--- src/rtl/eth_pkg.sv ---
// ============================================================================
// eth_pkg: shared Ethernet TX constants, scheduler state encoding and defaults.
// Revision: 1.0
// ============================================================================
`default_nettype none

package eth_pkg;

    localparam logic [7:0] PREAMBLE_BYTE = 8'h55;
    localparam logic [7:0] SFD_BYTE      = 8'hD5;
    localparam logic [7:0] PAD_BYTE      = 8'h00;

    localparam int DEFAULT_PREAMBLE_LEN = 7;
    localparam int DEFAULT_MIN_PAYLOAD  = 60;
    localparam int DEFAULT_IPG_CYCLES   = 48;

    localparam int BYTE_CNT_W = 11;

    localparam logic [2:0] ST_IDLE     = 3'd0;
    localparam logic [2:0] ST_PREAMBLE = 3'd1;
    localparam logic [2:0] ST_DATA     = 3'd2;
    localparam logic [2:0] ST_PAD      = 3'd3;
    localparam logic [2:0] ST_DRAIN    = 3'd4;
    localparam logic [2:0] ST_GAP      = 3'd5;

    typedef enum logic [2:0] {
        S_IDLE     = ST_IDLE,
        S_PREAMBLE = ST_PREAMBLE,
        S_DATA     = ST_DATA,
        S_PAD      = ST_PAD,
        S_DRAIN    = ST_DRAIN,
        S_GAP      = ST_GAP
    } tx_state_t;

endpackage

`default_nettype wire

--- src/rtl/rr_arbiter2.sv ---
// ============================================================================
// rr_arbiter2: two-way round-robin grant, frozen while hold is asserted.
// Revision: 1.0
// ============================================================================
`default_nettype none

module rr_arbiter2 (
    input  logic       clk,
    input  logic       sresetn,
    input  logic [1:0] req,
    input  logic       hold,
    output logic       grant
);

    logic last_grant;
    logic winner;

    // On a tie the source that did not win last time goes next.
    always_comb begin
        winner = (req == 2'b11) ? ~last_grant : req[1];
    end

    always_ff @(posedge clk) begin
        if (!sresetn) begin
            grant      <= 1'b0;
            last_grant <= 1'b1;
        end else if (!hold && (req != 2'b00)) begin
            grant      <= winner;
            last_grant <= winner;
        end
    end

endmodule

`default_nettype wire

--- src/rtl/eth_tx_scheduler.sv ---
// ============================================================================
// eth_tx_scheduler: two-source frame scheduler adding preamble/SFD, padding
// short frames and spacing frames by the inter-packet gap.
// Revision: 1.0
// ============================================================================
`default_nettype none

module eth_tx_scheduler
    import eth_pkg::*;
#(
    parameter int PREAMBLE_LEN = DEFAULT_PREAMBLE_LEN,
    parameter int MIN_PAYLOAD  = DEFAULT_MIN_PAYLOAD,
    parameter int IPG_CYCLES   = DEFAULT_IPG_CYCLES
) (
    input  logic       clk,
    input  logic       sresetn,
    input  logic       s0_axis_tvalid,
    output logic       s0_axis_tready,
    input  logic [7:0] s0_axis_tdata,
    input  logic       s0_axis_tlast,
    input  logic       s1_axis_tvalid,
    output logic       s1_axis_tready,
    input  logic [7:0] s1_axis_tdata,
    input  logic       s1_axis_tlast,
    output logic       m_axis_tvalid,
    input  logic       m_axis_tready,
    output logic [7:0] m_axis_tdata,
    output logic       m_axis_tlast,
    output logic       m_axis_tuser,
    output logic       grant,
    output logic       tx_underrun
);

    localparam int PRE_W = (PREAMBLE_LEN > 0) ? $clog2(PREAMBLE_LEN + 1) : 1;
    localparam int GAP_W = (IPG_CYCLES > 2) ? $clog2(IPG_CYCLES) : 1;

    localparam logic [PRE_W-1:0]      PRE_LAST = PRE_W'(PREAMBLE_LEN);
    localparam logic [PRE_W-1:0]      PRE_ONE  = PRE_W'(1);
    localparam logic [GAP_W-1:0]      GAP_ONE  = GAP_W'(1);
    // The IDLE arbitration cycle is the final cycle of the gap.
    localparam logic [GAP_W-1:0]      GAP_LAST = GAP_W'((IPG_CYCLES > 2) ? IPG_CYCLES - 2 : 0);
    localparam logic [BYTE_CNT_W:0]   CNT_ONE  = (BYTE_CNT_W+1)'(1);
    localparam logic [BYTE_CNT_W:0]   MIN_PAY  = (BYTE_CNT_W+1)'(MIN_PAYLOAD);

    tx_state_t              state;
    logic [PRE_W-1:0]       pre_cnt;
    logic [BYTE_CNT_W-1:0]  byte_cnt;
    logic [GAP_W-1:0]       gap_cnt;

    logic                   sel_valid;
    logic [7:0]             sel_data;
    logic                   sel_last;
    logic [BYTE_CNT_W:0]    cnt_plus;
    logic [BYTE_CNT_W-1:0]  cnt_sat;
    logic                   payload_done;
    logic                   underrun;
    logic                   data_xfer;
    logic                   src_ready;

    rr_arbiter2 u_arb (
        .clk     (clk),
        .sresetn (sresetn),
        .req     ({s1_axis_tvalid, s0_axis_tvalid}),
        .hold    (state != S_IDLE),
        .grant   (grant)
    );

    always_comb begin
        sel_valid    = grant ? s1_axis_tvalid : s0_axis_tvalid;
        sel_data     = grant ? s1_axis_tdata  : s0_axis_tdata;
        sel_last     = grant ? s1_axis_tlast  : s0_axis_tlast;
        cnt_plus     = {1'b0, byte_cnt} + CNT_ONE;
        cnt_sat      = cnt_plus[BYTE_CNT_W] ? byte_cnt : cnt_plus[BYTE_CNT_W-1:0];
        payload_done = (cnt_plus >= MIN_PAY);
        underrun     = (state == S_DATA) && m_axis_tready && !sel_valid;
        data_xfer    = (state == S_DATA) && m_axis_tready && sel_valid;
    end

    always_comb begin
        m_axis_tvalid = 1'b0;
        m_axis_tdata  = PAD_BYTE;
        m_axis_tlast  = 1'b0;
        m_axis_tuser  = 1'b0;
        tx_underrun   = 1'b0;
        src_ready     = 1'b0;
        case (state)
            S_PREAMBLE: begin
                m_axis_tvalid = 1'b1;
                m_axis_tdata  = (pre_cnt == PRE_LAST) ? SFD_BYTE : PREAMBLE_BYTE;
            end
            S_DATA: begin
                m_axis_tvalid = 1'b1;
                if (underrun) begin
                    m_axis_tlast = 1'b1;
                    m_axis_tuser = 1'b1;
                    tx_underrun  = 1'b1;
                end else begin
                    m_axis_tdata = sel_data;
                    m_axis_tlast = sel_valid && sel_last && payload_done;
                end
                // Ready is withheld on the aborted beat so no source byte is lost.
                src_ready = m_axis_tready && sel_valid;
            end
            S_PAD: begin
                m_axis_tvalid = 1'b1;
                m_axis_tlast  = payload_done;
            end
            S_DRAIN: begin
                src_ready = 1'b1;
            end
            default: begin
            end
        endcase
        s0_axis_tready = src_ready && !grant;
        s1_axis_tready = src_ready && grant;
    end

    always_ff @(posedge clk) begin
        if (!sresetn) begin
            state    <= S_IDLE;
            pre_cnt  <= '0;
            byte_cnt <= '0;
            gap_cnt  <= '0;
        end else begin
            if (state != S_GAP) begin
                gap_cnt <= '0;
            end
            case (state)
                S_IDLE: begin
                    pre_cnt <= '0;
                    if (s0_axis_tvalid || s1_axis_tvalid) begin
                        state <= S_PREAMBLE;
                    end
                end
                S_PREAMBLE: begin
                    if (m_axis_tready) begin
                        if (pre_cnt == PRE_LAST) begin
                            state    <= S_DATA;
                            byte_cnt <= '0;
                        end else begin
                            pre_cnt <= pre_cnt + PRE_ONE;
                        end
                    end
                end
                S_DATA: begin
                    if (underrun) begin
                        state <= S_DRAIN;
                    end else if (data_xfer) begin
                        byte_cnt <= cnt_sat;
                        if (sel_last) begin
                            state <= payload_done ? S_GAP : S_PAD;
                        end
                    end
                end
                S_PAD: begin
                    if (m_axis_tready) begin
                        byte_cnt <= cnt_sat;
                        if (payload_done) begin
                            state <= S_GAP;
                        end
                    end
                end
                S_DRAIN: begin
                    if (sel_valid && sel_last) begin
                        state <= S_GAP;
                    end
                end
                S_GAP: begin
                    if (gap_cnt == GAP_LAST) begin
                        state <= S_IDLE;
                    end else begin
                        gap_cnt <= gap_cnt + GAP_ONE;
                    end
                end
                default: begin
                    state <= S_IDLE;
                end
            endcase
        end
    end

endmodule

`default_nettype wire
--- config.mk ---
export PLATFORM = ihp-sg13g2
export DESIGN_NAME = eth_tx_scheduler
export DESIGN_NICKNAME = d
export VERILOG_FILES = /design/src/rtl/eth_pkg.sv /design/src/rtl/rr_arbiter2.sv /design/src/rtl/eth_tx_scheduler.sv
export SDC_FILE = /design/constraint.sdc
export NUM_CORES = 1
export LEC_CHECK = 0
export BUFFER_PORTS_ARGS = -buffer_cell sg13g2_buf_2
export CAP_MARGIN = 10
export CORE_MARGIN = 30
export CORE_UTILIZATION = 35
export DETAILED_ROUTE_END_ITERATION = 10
export GPL_TIMING_DRIVEN = 0
export PLACE_DENSITY_LB_ADDON = 0.2
export SLEW_MARGIN = 25
export SYNTH_ARGS = -nofsm -noshare
export SYNTH_HDL_FRONTEND = slang
export SYNTH_SLANG_ARGS = --single-unit
--- constraint.sdc ---
create_clock -name clk -period 2.7 [get_ports clk]
set_input_delay 0.135 -clock clk [delete_from_list [all_inputs] [get_ports clk]]
set_output_delay 0.135 -clock clk [all_outputs]
set_load 0.1 [all_outputs]
## Word level (Yosys, flattened, before mapping)

Index checks and enable logic that the tools add are counted.

| operators by class | value |
|---|---|
| bitwise gates (word level) | 1 |
| magnitude comparators | 1 |
| multiplexer cells | 38 |
| reductions and logical operators | 22 |
| equal/unequal tests | 21 |
| $add $sub $neg | 3 |

Operator list:

| kind | number |
|---|---|
| $mux W11 | 6 |
| $mux W3 | 13 |
| $pmux W11 S3 | 1 |
| $mux W8 | 3 |
| $ne A2 B2 Y1 const B | 10 |
| $mux W6 | 3 |
| $pmux W3 S6 | 1 |
| $pmux W8 S2 | 1 |
| $add A11 B1 Y12 const B | 1 |
| $ge A12 B6 Y1 const B | 1 |
| $eq A3 B3 Y1 const B | 3 |
| $logic_and A1 B1 Y1 | 9 |
| $ne A3 B3 Y1 const B | 3 |
| $reduce_and A9 Y1 | 1 |
| $mux W1 | 7 |
| $add A6 B1 Y6 const B | 1 |
| $eq A3 B2 Y1 const B | 2 |
| $eq A6 B6 Y1 const B | 1 |
| $pmux W3 S2 | 1 |
| $reduce_and A6 Y1 | 1 |
| $reduce_bool A3 Y1 | 2 |
| $pmux W1 S2 | 2 |
| $reduce_bool A2 Y1 | 2 |
| $add A3 B1 Y3 const B | 1 |
| other kinds (8) | 10 |

| word-level totals | value |
|---|---|
| logic and storage cells | 92 |
| register bits | 25 |
| output and inout port bits | 15 |
| input port bits | 23 |

## Depth between registers and ports, before layout

Gate-level depths: netlist of run 1.

| logic depth | value |
|---|---|
| depth after elaboration | 7 |
| mapped depth | 7 |
| mapped depth without buffers | 5 |

## Hierarchy

From an unflattened synthesis of run 1, not the netlist that was laid out.

| second synthesis, totals | value |
|---|---|
| cells, all modules | 231 |
| area total of the unflattened synthesis | 3158.5 µm² |

Modules (own cells, without submodules):

| module | cells each | instances | seq. area each (µm²) | area each (µm²) |
|---|---|---|---|---|
| eth_tx_scheduler | 221 | 1 | 1126.7 | 2980.7 |
| rr_arbiter2 | 10 | 1 | 98.0 | 177.8 |

## Worst setup path after synthesis of run 1

OpenSTA, ideal clock, no wires.

| path | value |
|---|---|
| kind | register to output |
| from | register u_arb.grant |
| to | output tx_underrun |
| data arrival time | 2124 ps |
| buffers on the path | 1 |
| stages on the path, launching flop included | 6 |
| setup slack | 441 ps |
| cell sequence | dfrbpq_1 mux2_2 nor2_1 nand2_1 nor2_1 buf_1 |

| between the ends | value |
|---|---|
| longest elaborated chain between the ends | 5 |

RTL lines:

| element | RTL line | RTL |
|---|---|---|
| from (decl) | rr_arbiter2.sv:12 | `output logic grant` |
| from (signal assigned) | rr_arbiter2.sv:28 | `grant <= winner;` |
| $mux W1 | eth_tx_scheduler.sv:69 | `sel_valid = grant ? s1_axis_tvalid : s0_axis_tvalid;` |
| $logic_not A1 Y1 | eth_tx_scheduler.sv:75 | `underrun = (state == S_DATA) && m_axis_tready && !sel_valid;` |
| $logic_and A1 B1 Y1 | eth_tx_scheduler.sv:75 |  |
| $mux W1 (2 in a row) | n/a |  |
| to (decl) | eth_tx_scheduler.sv:31 | `output logic tx_underrun` |

No other way between the ends.

## Final worst setup path of run 1

| path | value |
|---|---|
| from | register state[1] |
| to | output s0_axis_tready |

| between the ends | value |
|---|---|
| longest elaborated chain between the ends | 3 |
| elaborated cells between the ends (all ways) | 4 |
| those cells by class | eq/ne (2); mux (1); reduce/logical (1) |

RTL lines:

| element | RTL line | RTL |
|---|---|---|
| from (decl) | eth_tx_scheduler.sv:45 | `tx_state_t state;` |
| from (signal assigned) | eth_tx_scheduler.sv:151 | `state <= payload_done ? S_GAP : S_PAD;` |
| $eq A3 B3 Y1 or $eq A3 B2 Y1 (tied branches) | eth_tx_scheduler.sv:86 | `case (state)` |
| $pmux W1 S2 (*) | eth_tx_scheduler.sv:86 |  |
| $logic_and A1 B1 Y1 (*) | eth_tx_scheduler.sv:114 | `s0_axis_tready = src_ready && !grant;` |
| to (decl) | eth_tx_scheduler.sv:18 | `output logic s0_axis_tready,` |

Mark *: on every way between the ends. The rest lies on a longest branch, timed or not.

==> flow_summary.toml, run 1 <==
[critical_path]
crit-reg2reg-launch = "state[1]"
cp_max_fo = 8
r2r_end = "byte_cnt[5]"
crit_path_end = "s0_axis_tready"
crit_type = "reg2out"
reg2reg_slack_ps = 1150
startpoint = "state[1]"
r2r_cells = 8
cp-end-kind = "output port"
critPathArrivalTime_ps = 1620
critical_path_required_ps = 2570
start_kind = "flop"

[sta]
maxSlewViolCount = 0
maxSlewHeadroom_pct = 88.5
worst_slack_ps = 946
fin_worst_skew_ps = 4.66
tns_ps = 0
rsz0062_at_grt = "false"
fmax_mhz = 570
hold_violations = 0
min_period_ps = 1750
final-setup-viol-count = 0
min_period_over_period_pct = 64.9
drv_fanout = 0
worst_pin_slew_ps = 289

[clocking]
clk-insertion-delay-late_ps = 200
cts_setup_buffers = 0
cts.repair.resized = 0
ctsLongestPathBuffers = 2
cts_sinks = 25
path_clk_slew_ps = 50
numCtsBuffers = 5
hold_buffers = 0
root_buffer = "buf_4"
h-tree-depth = 2
tritoncts = "built"

[pwr]
p_total_mw = 1.38
cellPowerDensity_nw_per_um2 = 359
peakVddDrop_mv = 3.09
clkPwrFrac_pct = 11.3
power_frac_comb_pct = 47.8
p_switching_mw = 0.583
seq_power_share_pct = 40.9
swShare_pct = 42.2
total_leakage_power_nw = 327
internal-power_mw = 0.799

[logic_synthesis]
synth.cell_area_um2 = 3200
yosysUniqueCellTypes = 32
ys_ff_latch = 25
syn_inst = 232
ys_seq_area_share_pct = 38.3
yosys_warnings = 1
syn_avg_cell_area_um2 = 13.8

[detailed_routing]
routed_via_density = 5.60
routed_wl_mm = 7.19
post-route-drc-count = 0
vias = 1730
drt_iter0_drc = 59
ant_nets = 0
avgRoutedWirePerCell_um = 23.3
detail_route.first_pass.iterations = 4

[placement]
post-place-ws_ps = 1170
dp_cells = 301
hpwl_mm = 5.78
placed_area_um2 = 3760
place.port_buffers = 36
gp_routability_congestion = 0.472

[die]
die_w_um = 156
die_y_um = 156
io-pin-count = 38
die_area_um2 = 24200
start_util_pct = 35.6
n_tap_cell = 0
core_um2 = 8980
rows = 25

[flow_run]
maxCapViolCount = 0

[layout]
most-common-layout-cells = "buf_2 (37), nand2_1 (28), a21oi_1 (27)"
diodes = 0
syn_to_final_growth_pct = 20.5
fin_area_um2 = 3850
layout_commonest_cell = "buf_2"
fill_cells = 605
drive_gt1_share_pct = 16.5
instances_no_fill = 309
final_nets = 331

[outcome]
outcome = "finished clean"

[worst_hold_path]
hp-class = "in2reg"
min_from = "sresetn"

[global_route]
grt-ovfl-total = 0
grt_max_degree = 9
track_usage_pct = 4.04
grt_pass1_vias = 1735
grt_pass1_wl_mm = 10.9
antenna_found_initial = 0
==> synthesized netlist by cell type (all sizes together) <==
library cell,instances,area (um2)
a21o,3,38.1
a21oi,27,245
a221oi,4,58.1
a22oi,2,21.7
and2,9,81.6
and3,4,50.8
and4,3,45.4
buf,12,142
dfrbpq,25,1220
inv,9,49.0
mux2,5,92.5
nand2,28,203
nand2b,6,54.4
nand3,8,72.6
nand3b,3,38.1
nand4,8,87.1
nor2,22,160
nor2b,12,109
nor3,9,81.6
nor4,2,21.8
o21ai,19,172
or2,4,38.1
or4,1,14.5
tiehi,1,7.26
xnor2,3,43.5
xor2,3,43.5
==> cells by family (layout without fill, tap and decap cells) <==
| group | after synthesis | in the layout | share of synthesized area (%) |
|---|---|---|---|
| AO/OA/AOI/OAI | 55 | 55 | 16.7 |
| XOR/XNOR | 6 | 6 | 2.73 |
| buffers and inverters | 21 | 74 | 5.96 |
| flip-flops | 25 | 25 | 38.3 |
| multiplexers | 5 | 5 | 2.90 |
| other | 1 | 25 | 0.227 |
| AND/OR/NAND/NOR | 119 | 119 | 33.1 |
==> metal layers <==
| metal | part of all wire [%] | up-vias | wire length [um] | global-route usage (%) |
|---|---|---|---|---|
| Metal1 | - | 955 | - | - |
| Metal2 | 62 | 748 | 4440 | 11.2 |
| Metal3 | 37 | 27 | 2670 | 5.59 |
| Metal4 | 1.1 | 0 | 80 | 0 |
| Metal5 | 0 | - | 0 | 0 |
==> area by class of cell <==
class / count / area [um2] / share of cell area [%]
plain buffers: 12 / 142 / 3.68
clock buffers: 5 / 72.6 / 1.89
clock inverters: 3 / 16.3 / 0.424
inverters: 9 / 49.0 / 1.27
multi-input cells: 185 / 1770 / 46.0
flip-flops and latches: 25 / 1220 / 31.8
tie cells: 25 / 181 / 4.71
repair buffers: 45 / 392 / 10.2
==> state kept, by name, summed over array words and instances (netlist names) <==
name              flops
u_arb.grant           1
u_arb.last_grant      1
gap_cnt               6
state                 3
byte_cnt             11
pre_cnt               3
==> critical path, cell delays in order, from the launching register on <==
cell and delay, ps:
dfrbpq_1 280, nor2b_1 190, buf_4 130, buf_1 170, nand3_1 150, a21oi_1 160
nor2b_1 130, buf_2 220
==> power by group through the flow <==
stage	registers, mW	clock network [mW]	logic, mW
2_1_floorplan	0.578	0	0.496
3_3_place_gp	0.572	0	0.643
3_5_place_dp	0.573	0	0.659
4_1_cts	0.565	0.163	0.661
5_1_grt	0.568	0.174	0.704
6_report	0.565	0.157	0.660
==> through the flow <==
stage | util [%] | hold WS [ps]
3_5_place_dp | 41.9 | 279
2_1_floorplan | - | 265
3_3_place_gp | 41.2 | 277
4_1_cts | 42.9 | 158
5_1_grt | 42.9 | 167
6_report | 42.9 | 158
==> worst min path at each step <==
stage / to / slack (ps) / cells after the start
after global placement: pre_cnt[2] / 280 / 2
after CTS: byte_cnt[5] / 160 / 3
after detailed placement: pre_cnt[2] / 280 / 2
final: byte_cnt[5] / 160 / 3
after global routing: byte_cnt[5] / 170 / 3
after floorplan: pre_cnt[2] / 260 / 2
Power figures use the tool's default switching activity.
==> run 2: changes to the inputs <==
--- a/config.mk
+++ b/config.mk
@@ -5,6 +5,7 @@
 export SDC_FILE = /design/constraint.sdc
 export NUM_CORES = 1
 export LEC_CHECK = 0
+export ABC_AREA = 1
 export BUFFER_PORTS_ARGS = -buffer_cell sg13g2_buf_2
 export CAP_MARGIN = 10
 export CORE_MARGIN = 30
==> constraint.sdc (replaced) <==
create_clock -name clk -period 1.51 [get_ports clk]
set_input_delay 0.0755 -clock clk [delete_from_list [all_inputs] [get_ports clk]]
set_output_delay 0.0755 -clock clk [all_outputs]
set_load 0.1 [all_outputs]
==> flow_summary.toml, run 2 <==
[outcome]
outcome = "finished clean"

[clocking]
clk-insertion-delay-late_ps = 200
numCtsBuffers = 5
hold_buffers = 0
cts_sinks = 25
path_clk_slew_ps = 50
tritoncts = "built"
ctsLongestPathBuffers = 2
h-tree-depth = 2
root_buffer = "buf_4"

[global_route]
grt_pass1_vias = 1904
grt-ovfl-total = 0
grt_pass1_wl_mm = 10.8
grt_max_degree = 9
track_usage_pct = 3.85
antenna_found_initial = 0

[detailed_routing]
ant_nets = 0
vias = 1815
wl_metal2_mm = 3.38
post-route-drc-count = 0
avgRoutedWirePerCell_um = 20.3
routed_wl_mm = 6.97
drt_iter0_drc = 52
routed_via_density = 5.29
detail_route.first_pass.iterations = 4
wl_metal3_mm = 3.57
wl_metal4_um = 19

[sta]
worst_pin_slew_ps = 292
min_period_over_period_pct = 93.0
maxSlewHeadroom_pct = 88.3
rsz0062_at_grt = "false"
drv_fanout = 0
fmax_mhz = 712
hold_violations = 0
final-setup-viol-count = 0
fin_worst_skew_ps = 6.48
min_period_ps = 1400
maxSlewViolCount = 0

[critical_path]
cp_max_fo = 8
critPathArrivalTime_ps = 1480
r2r_end = "byte_cnt[9]"
startpoint = "u_arb.grant"
start_kind = "flop"
reg2reg_slack_ps = 110
cp-end-kind = "flop"
crit_path_end = "byte_cnt[9]"
crit_type = "reg2reg"
critical_path_required_ps = 1580
crit-reg2reg-launch = "u_arb.grant"
r2r_cells = 9

[worst_hold_path]
min_from = "s1_axis_tvalid"
min_path_cells = 3
hp-class = "in2reg"

[layout]
regArea_um2 = 1230
syn_to_final_growth_pct = 23.2
most-common-layout-cells = "nand2_1 (52), buf_2 (32), nor2_1 (28)"
top_register = "byte_cnt"
reg_top3 = "byte_cnt: 11 flops, gap_cnt: 6 flops"
largest_reg_flops = 11
fill_cells = 610
drive_gt1_share_pct = 23.6
fin_area_um2 = 4010
final_nets = 365
diodes = 0
multi_input_area_um2 = 1800
layout_commonest_cell = "nand2_1"
instances_no_fill = 343

[placement]
dp_cells = 332
gp_routability_congestion = 0.563
place.port_buffers = 37
hpwl_mm = 5.72
placed_area_um2 = 3830

[die]
die_w_um = 156
n_tap_cell = 0
io-pin-count = 38
die_y_um = 156
start_util_pct = 35.9
core_um2 = 9070
die_area_um2 = 24500
rows = 25

[pwr]
peakVddDrop_mv = 6.50
cellPowerDensity_nw_per_um2 = 761
total_leakage_power_nw = 325

[logic_synthesis]
yosys.area.top_type = "dfrbpq_1"
synthFlopType = "dfrbpq_1"
synth.cell_area_um2 = 3250
ys_ff_latch = 25
synth.most_common_cell = "nand2_1"
synth_top_cell_area_share_pct = 37.6
syn_avg_cell_area_um2 = 12.3
yosysUniqueCellTypes = 27
yosys-top-cells-area = "dfrbpq_1 (38%), nand2_1 (12%), nand3_1 (7.3%)"
syn_inst = 264
synth_commonest_cells = "nand2_1 (54), nor2_1 (30), nand3_1 (26)"
yosys_warnings = 1
ys_seq_area_share_pct = 37.6

[flow_run]
maxCapViolCount = 0
## run 2: cell count changes in the layout (fill, tap and decap cells not counted), sizes merged, moves of 5 or more
| cell | delta |
|---|---|
| nor2 | +19 |
| o21ai | -7 |
| nand2b | +7 |
| nand2 | +29 |
| nor3 | +10 |
| nand4 | -7 |
| nand3 | +18 |
| a21oi | -6 |
| inv | +19 |
| mux2 | -5 |
| and2 | -9 |
## run 2: layer usage
metal | part of all wire, % | GRT usage [%] | vias to the layer above
Metal1 | - | - | 999
Metal2 | 49 | 8.49 | 804
Metal3 | 51 | 7.03 | 12
Metal4 | 0.27 | 0 | 0
Metal5 | 0 | 0 | -
## run 2: worst min path at each step
stage	endpoint	slack [ps]
3_5_place_dp	pre_cnt[2]	280
3_3_place_gp	pre_cnt[2]	280
4_1_cts	u_arb.grant	110
5_1_grt	u_arb.last_grant	110
6_report	u_arb.grant	110
2_1_floorplan	byte_cnt[4]	200
## run 2: area by class of cell
class,count,area share [%]
inverters,28,4.07
plain buffers,7,2.31
clock buffers,5,1.81
multi-input cells,203,44.8
clock inverters,3,0.407
flip-flops and latches,25,30.7
tie cells,25,4.53
repair buffers,47,11.4
## run 2: cell families (layout without fill, tap and decap cells)
| group | Yosys count | after routing | share of synthesized area (%) |
|---|---|---|---|
| AO/OA/AOI/OAI | 33 | 33 | 9.70 |
| XOR/XNOR | 2 | 2 | 0.892 |
| buffers and inverters | 35 | 90 | 7.81 |
| flip-flops | 25 | 25 | 37.6 |
| other | 1 | 25 | 0.223 |
| AND/OR/NAND/NOR | 168 | 168 | 43.7 |
## run 2: worst max-delay path, cell delays in order (launching register included)
cell,delay [ps]
dfrbpq_2,200
buf_8,80
o21ai_1,250
a21oi_2,120
nor3_2,170
buf_8,120
buf_2,130
a21oi_2,80
nor2_2,50
nor2b_1,90
## run 2: where the power goes
| part | total, mW | internal, mW | switching (mW) |
|---|---|---|---|
| sequential | 1.20 | 1.10 | 0.104 |
| combinational | 1.57 | 0.513 | 1.05 |
| clock | 0.282 | 0.129 | 0.153 |
| total | 3.05 | 1.74 | 1.31 |
## run 2: timing repair
item,4_1_cts,5_1_grt
setup endpoints to repair,4,20
setup buffers,0,3
pin swaps,0,5
resized for setup,4,12
## run 2: per-stage QoR
step / TNS, ps / worst slack, ps / utilization [%] / hold slack (ps) / total power [mW]
floorplan: -875 / -271 / - / 201 / 2.40
global placement: 0 / 224 / 41.6 / 277 / 2.70
detailed placement: 0 / 52.1 / 42.2 / 282 / 2.73
CTS: 0 / 3.68 / 43.4 / 110 / 3.04
global route: 0 / 14.0 / 44.2 / 109 / 3.23
finish: 0 / 105 / 44.2 / 114 / 3.05
